## config.mk

```make
export PLATFORM = asap7
export DESIGN_NAME = rf_write_arbiter
export DESIGN_NICKNAME = d
export VERILOG_FILES = /design/src/rtl/rf_write_arbiter.sv
export SDC_FILE = /design/constraint.sdc
export NUM_CORES = 1
export LEC_CHECK = 0
export BUFFER_PORTS_ARGS = -buffer_cell BUFx3_ASAP7_75t_R
export CAP_MARGIN = 20
export CORE_AREA = 1 1 18.1 18.3
export CORNER = BC
export CTS_BUF_LIST = BUFx8_ASAP7_75t_R
export DETAILED_ROUTE_END_ITERATION = 8
export DIE_AREA = 0 0 19.1 19.3
export GPL_TIMING_DRIVEN = 0
export HOLD_SLACK_MARGIN = 6.0
export PLACE_DENSITY = 0.69
export SYNTH_ARGS = -nofsm -noshare
export SYNTH_HDL_FRONTEND = slang
export SYNTH_SLANG_ARGS = --single-unit
```

## constraint.sdc

```tcl
# times in ps, capacitances in fF
create_clock -name clock -period 1100 [get_ports clock]
set_input_delay 55 -clock clock [delete_from_list [all_inputs] [get_ports clock]]
set_output_delay 55 -clock clock [all_outputs]
set_load 2 [all_outputs]
```

## src/rtl/rf_write_arbiter.sv

```systemverilog
// Shares the regfile write port: processor passes through combinationally, hw sources buffered one-deep and drained round-robin.
// Latency: processor 0 cycles; hw request commits no earlier than the cycle after it is presented.
// Backpressure: none upstream; processor always wins, a re-request on an occupied slot replaces it and bumps drop_count.
module rf_write_arbiter #(
    parameter int N        = 4,
    parameter int MAX_WAIT = 1024
) (
    input  logic            clock,
    input  logic            reset,
    input  logic            proc_we,
    input  logic [4:0]      proc_reg,
    input  logic [31:0]     proc_data,
    input  logic [N-1:0]    hw_req,
    input  logic [5*N-1:0]  hw_reg,
    input  logic [32*N-1:0] hw_data,
    output logic [N-1:0]    hw_grant,
    output logic [N-1:0]    hw_pending,
    output logic            rf_we,
    output logic [4:0]      rf_reg,
    output logic [31:0]     rf_data,
    output logic [7:0]      drop_count,
    output logic            starve
);
    localparam int PW = (N > 1) ? $clog2(N) : 1;
    localparam int WW = $clog2(MAX_WAIT + 1);
    localparam logic [WW-1:0] WAIT_MAX = WW'(MAX_WAIT);

    logic [N-1:0]       slot_vld;
    logic [N-1:0][4:0]  slot_reg;
    logic [N-1:0][31:0] slot_dat;
    logic [PW-1:0]      rr_ptr;
    logic [PW-1:0]      sel;
    logic [PW-1:0]      idx;
    logic               found;
    logic               drain;
    logic [WW-1:0]      wait_cnt;
    logic [WW-1:0]      wait_nxt;
    logic [7:0]         drop_nxt;
    int                 drop_sum;

    // First valid slot at or after rr_ptr, wrapping modulo N.
    always_comb begin
        found = 1'b0;
        sel   = '0;
        idx   = '0;
        for (int k = 0; k < N; k++) begin
            idx = PW'((int'(rr_ptr) + k) % N);
            if (!found && slot_vld[idx]) begin
                found = 1'b1;
                sel   = idx;
            end
        end
    end

    assign drain      = !reset && !proc_we && found;
    assign hw_pending = slot_vld;

    always_comb begin
        hw_grant = '0;
        rf_we    = 1'b0;
        rf_reg   = '0;
        rf_data  = '0;
        if (reset || proc_we) begin
            rf_we   = proc_we;
            rf_reg  = proc_reg;
            rf_data = proc_data;
        end else if (drain) begin
            hw_grant[sel] = 1'b1;
            rf_reg        = slot_reg[sel];
            rf_data       = slot_dat[sel];
            rf_we         = (slot_reg[sel] != 5'd0);
        end
    end

    always_comb begin
        drop_sum = int'(drop_count) + $countones(hw_req & slot_vld & ~hw_grant);
        drop_nxt = (drop_sum > 255) ? 8'hFF : 8'(drop_sum);
        wait_nxt = wait_cnt;
        if ((|hw_grant) || !(|slot_vld))
            wait_nxt = '0;
        else if (wait_cnt < WAIT_MAX)
            wait_nxt = wait_cnt + 1'b1;
    end

    always_ff @(posedge clock or posedge reset) begin
        if (reset) begin
            slot_vld   <= '0;
            slot_reg   <= '0;
            slot_dat   <= '0;
            rr_ptr     <= '0;
            drop_count <= '0;
            wait_cnt   <= '0;
            starve     <= 1'b0;
        end else begin
            // A request in the grant cycle refills the slot rather than clearing it.
            for (int i = 0; i < N; i++) begin
                if (hw_req[i]) begin
                    slot_vld[i] <= 1'b1;
                    slot_reg[i] <= hw_reg[5*i +: 5];
                    slot_dat[i] <= hw_data[32*i +: 32];
                end else if (hw_grant[i]) begin
                    slot_vld[i] <= 1'b0;
                end
            end
            if (drain)
                rr_ptr <= PW'((int'(sel) + 1) % N);
            drop_count <= drop_nxt;
            wait_cnt   <= wait_nxt;
            starve     <= (wait_nxt >= WAIT_MAX);
        end
    end
endmodule

```

Yosys cells after proc, flatten, opt, wreduce, memory -nomap -nowiden
Index checks and enable logic that the tools add are counted.

word-level totals
  flip-flop bits (word level) = 174
  input bits = 192
  output and inout port bits = 55

cells by class
  $add $sub $neg = 9
  order comparisons = 9
  multiplexer cells = 41
  bitwise logic cells = 3
  reduce and logical (&&, ||, !) cells = 21

operators by type and width
  cell                     number
  $mux W32                 3
  $bmux W32 S2             1
  $mux W11                 2
  $mux W1                  19
  $lt A2 B3 Y1 const B     5
  $mux W5                  3
  $add A11 B1 Y11 const B  1
  $ge A11 B11 Y1 const B   1
  $lt A11 B11 Y1 const B   1
  $bmux W5 S2              1
  $add A8 B3 Y9            1
  $gt A9 B8 Y1 const B     1
  $and A4 B4 Y4            2
  $bmux W1 S2              4
  $mux W2                  4
  $mux W4                  2
  $mux W8                  1
  $reduce_bool A2 Y1       4
  $reduce_or A4 Y1         2
  $logic_and A1 B1 Y1      6
  $logic_not A1 Y1         6
  $reduce_bool A5 Y1       1
  $add A1 B1 Y2            2
  $add A2 B1 Y2 const B    2
  6 further kinds          8

Depth between registers and ports, before layout
  depth after elaboration = 25
  depth in mapped cells = 20
  depth with buffers taken out = 17

Worst setup path before layout
OpenSTA, ideal clock, no wires.

  path type = register -> register
  start point = register slot_vld[1] (netlist: hw_pending[1])
  end point = register drop_count[2]
  library setup time = 14.6 ps
  data arrival time = 429.7 ps
  required time = 1085.4 ps
  slack = 655.7 ps
  stages on the path, launching flop included = 21
  path buffers = 3
  clock period less this slack = 444.3 ps
  cell sequence = DFFASRHQNx1 > OA21x2 > OAI21x1 > AO22x1 > BUFx3 > OR3x1 > BUFx3 > INVx2 > BUFx6f > OR3x1 > FAx1 > INVx1 > FAx1 > INVx1 > FAx1 > INVx1 > OR3x1 > OR2x2 > OR3x1 > NOR2x1 > OR2x2

between the ends
  longest elaborated chain between the ends = 25

ends and longest elaborated chain
  element                                  line  text
  start, declared                          28    logic [N-1:0] slot_vld;
  start signal, assigned                   87    slot_vld <= '0;
  start signal, assigned by index          98    slot_vld[i] <= 1'b1;
  start signal, assigned by index          102   slot_vld[i] <= 1'b0;
  $bmux W1 S2                              48    if (!found && slot_vld[idx]) begin
  $mux W1 (not written as such)            48
  $mux W1                                  48
  $logic_not A1 Y1                         48
  $logic_and A1 B1 Y1                      48
  $mux W1                                  48
  $logic_not A1 Y1                         48
  $logic_and A1 B1 Y1                      48
  [10 not listed]                          --
  net hw_grant[2]                          16    output logic [N-1:0] hw_grant,
  $not A4 Y4 (*)                           76    drop_sum = int'(drop_count) + $countones(hw_req & slot_vld & ~hw_grant);
  $and A4 B4 Y4 (*)                        76
  $add A1 B1 Y2 (not written as such) (*)  76
  $add A2 B2 Y3 (not written as such) (*)  76
  $add A8 B3 Y9 (*)                        76
  $gt A9 B8 Y1                             77    drop_nxt = (drop_sum > 255) ? 8'hFF : 8'(drop_sum);
  $mux W8 (*)                              77
  net drop_nxt[2]                          38    logic [7:0] drop_nxt;
  end signal, assigned                     107   drop_count <= drop_nxt;
  end, declared                            21    output logic [7:0] drop_count,

The timed path passes the listed nets; every way through them passes the cells marked *. The select of a mux whose other input is x is not followed.
A chain may end at the register's enable or synchronous reset.

Final worst setup path
  start point = register slot_vld[1] (netlist: hw_pending[1])
  end point = register drop_count[2]

between the ends
  longest elaborated chain between the ends = 25

ends and longest elaborated chain
  element                                  line
  $bmux W1 S2                              48
  $mux W1 (not written as such)            48
  $mux W1                                  48
  $logic_not A1 Y1                         48
  $logic_and A1 B1 Y1                      48
  $mux W1                                  48
  $logic_not A1 Y1                         48
  $logic_and A1 B1 Y1                      48
  [10 not listed]                          --
  $not A4 Y4                               76
  $and A4 B4 Y4 (*)                        76
  $add A1 B1 Y2 (not written as such)      76
  $add A2 B2 Y3 (not written as such) (*)  76
  $add A8 B3 Y9 (*)                        76
  $gt A9 B8 Y1                             77
  $mux W8 (*)                              77
  net drop_nxt[2]                          38

Marks and branches as above.

==> metrics.md <==
| Metric | Value |
|---|---|
| Status | complete, no violations |
| CP Capture Type | flop |
| Crit path largest cell delay | 63 ps |
| CP Cell Sequence | OA21x2, OAI21x1, AO22x1, BUFx3, OR3x1, BUFx3, INVx2, BUFx6f, OR3x1, FAx1, INVx1, FAx1, INVx1, FAx1, INVx1, OR3x1, OR2x2, OR3x1, NOR2x1, OR2x2 |
| Final Max Slew Viols | 0 |
| Flop pwr share | 33.4% |
| Clock sinks | 173 |
| Share of layout cells above drive strength 1 | 45.1% |
| GPL Wtd Cong | 0.553 |
| Final hold vios | 0 |
| Row count | 63 |
| DP Area | 163 sq um |
| Crit path kind | flop to flop |
| Synth Instances | 853 |
| DRT antenna net count | 0 |
| Final setup violation count | 0 |
| Fill cell count | 1588 |
| Combinational share of power | 43.8% |
| Max reg flops | 128 |
| Slew @ Worst Pin | 133 ps |
| Drt via density | 6.94 |
| WL/cell | 2.47 microns |
| CTS tree | built |
| Post-Syn Area | 130 sq um |
| Worst EP arrival | 523 ps |
| Die width | 19.1 microns |
| Clock Power Share | 22.8% |
| Int Power | 0.000485 W |
| Global route total overflow | 0 |
| Post-synth top cells | 222 x NAND2x1, 173 x DFFASRHQNx1, 173 x OA21x2, 68 x INVx1, 41 x BUFx2 |
| Most frequent cell after synthesis | NAND2x1 |
| First-pass GRT wire length | 5240 microns |
| DR vias | 9936 |
| Crit path max-delay family | simple AND/OR/NAND/NOR gates |
| Crit path launch type | flop |
| Main synth FF type | DFFASRHQNx1 |
| Largest net degree at the start of global routing | 64 |
| Tcrit/Tclk final | 44.3% |
| Total track usage | 11.7% |
| DRC viols | 0 |
| Clock skew | 3.34 ps |
| Area Overhead vs Synth | 29.3% |
| Post-Syn Area per Cell | 0.152 sq um |
| Power Density | 4630 mW/mm^2 |
| Die area | 369 sq um |
| Reg clk slew, reported paths | 16 ps |
| Setup_tns | 0 ps |
| CTS root buf | BUFx8 |
| VDD IR max | 0.00150 V |
| Setup slack, reg-to-reg | 613 ps |
| Design Area, Final | 167 sq um |
| Nets | 1487 |
| MaxCap Viol Count | 0 |
| I/O pin total | 247 |
| Slew headroom | 58.5% |
| RSZ-0062 raised after global routing | no |
| Max Fanout on Critical Path | 10 |
| Asr flop ratio synth | 100% |
| Final HPWL DP | 2660 microns |
| Top cells by area, synth | DFFASRHQNx1 51%, NAND2x1 15%, OA21x2 14% |
| Leak Pwr | 87.8 nW |
| Yosys cell types | 36 |
| Core area | 290 sq um |
| Yosys top cell by area | DFFASRHQNx1 |
| Num CTS Buffers | 17 |
| Routed wl M3 | 1650 microns |
| Die Ht | 19.3 microns |
| Number of global-route vias before repair | 9314 |
| I/O Buffers | 246 |
| WP data required | 1136 ps |
| Register area share after synthesis | 50.6% |
| Net Sw Power | 0.000290 W |
| Most frequent cell on the critical path | OR3x1 |
| Net Sw Frac | 37.4% |
| # resized after CTS | 0 |
| Final wirelength | 3530 microns |
| Max Clk Rate | 2050 MHz |
| Share of the synthesized area in the top cell type | 50.6% |
| M4 WL | 400 microns |
| H-tree levels | 4 |
| Highest metal layer with signal wires | M5 |
| Slowest CP cell | DFFASRHQNx1 |
| Wl on M2 | 1270 microns |
| Initial DRC count | 231 |
| Later-pin clock latency in the skew report | 50 ps |
| Cts hold-fix bufs | 0 |
| Ant diodes | 0 |
| Synth warn | 1 |
| Fin crit period | 487 ps |
| Longest Clk Path Bufs | 2 |
| Starting Density | 44.6% |
| DRT Pass-1 Iters | 4 |
| Yosys reg bits | 173 |
| Min-Delay Path Class | input pin to flop |
| Post-CTS Setup Inserts | 0 |
| CP Buf/Inv Count | 7 |
[stage by stage]
stage	setup WS, ps	cells	power, W	hold WS [ps]	util [%]
2_1_floorplan	656	1025	0.000512	41.8	-
3_3_place_gp	610	1397	0.000604	43.4	55.9
3_5_place_dp	619	1399	0.000603	43.4	56.1
4_1_cts	615	1431	0.000778	13.4	57.7
5_1_grt	591	1431	0.000799	12.1	57.7
6_report	613	1431	0.000776	14.8	57.7
[kinds of logic (layout without fill, tap and decap cells)]
family          Yosys count  count (layout)  synth area share (%)
flops                   173             173                  50.6
other cells               1             173                0.0338
compound gates          269             269                  23.5
xor+xnor                  3               3                 0.372
fa+ha+maj                 3               3                 0.473
buf+inv                 128             408                  6.03
simple gates            276             276                  19.0
[final cells by class]
class                           count  area [sq um]  share of cell area (%)
Sequential cell                   173          65.6                    39.2
Multi-Input combinational cell    551          56.1                    33.5
Timing Repair Buffer              248          22.2                    13.2
Tie cell                          173          7.57                    4.52
Buffer                             55          4.51                    2.69
Tap cell                          126          3.67                    2.19
Inverter                           73          3.34                    1.99
Clock buffer                       17          2.97                    1.78
Clock inverter                     15          1.60                   0.958
[per-layer routing]
metal / GRT usage, % / vias to the layer above
M1: - / 3574
M2: 25.6 / 5493
M3: 23.0 / 703
M4: 4.69 / 166
M5: 4.59 / 0
M6: 0 / 0
M7: 0 / -
[placed cells by master (no fill, tap or decap), types with 4 or more instances in the layout]
| master | n |
|---|---|
| INVx3 | 7 |
| OR2x2 | 11 |
| BUFx3 | 254 |
| AO21x1 | 16 |
| OA21x2 | 173 |
| AO221x2 | 7 |
| AND2x2 | 6 |
| OA211x2 | 19 |
| AO221x1 | 10 |
| DFFASRHQNx1 | 173 |
| AOI21x1 | 4 |
| INVx5 | 7 |
| BUFx8 | 17 |
| AND3x1 | 9 |
| BUFx2 | 41 |
| NAND2x2 | 6 |
| BUFx6f | 4 |
| NAND2x1 | 222 |
| TIEHIx1 | 173 |
| OR3x1 | 13 |
| OA222x2 | 16 |
| INVx1 | 67 |
| AO32x1 | 12 |
[path summary, 6_finish.rpt]
path / start / end / depth (start not counted)
min in group asynchronous: reset / wait_cnt[4]$_DFF_PP0_ / 2
max reg2reg: hw_pending[1]$_DFFE_PP0P_ / drop_count[2]$_DFF_PP0_ / 20
max: hw_pending[1]$_DFFE_PP0P_ / drop_count[2]$_DFF_PP0_ / 20
min reg2reg: drop_count[7]$_DFF_PP0_ / drop_count[7]$_DFF_PP0_ / 1
max in group asynchronous: reset / slot_dat[74]$_DFFE_PP0P_ / 3
min: hw_req[3] / hw_pending[3]$_DFFE_PP0P_ / 2
[power groups by stage]
stage	sequential, W	clock (W)	combinational, W
after floorplan	0.000264	0	0.000248
after global placement	0.000268	0	0.000336
after detailed placement	0.000264	0	0.000339
after CTS	0.000259	0.000178	0.000340
after global routing	0.000261	0.000185	0.000353
final	0.000259	0.000177	0.000340
Power figures use the tool's default switching activity.
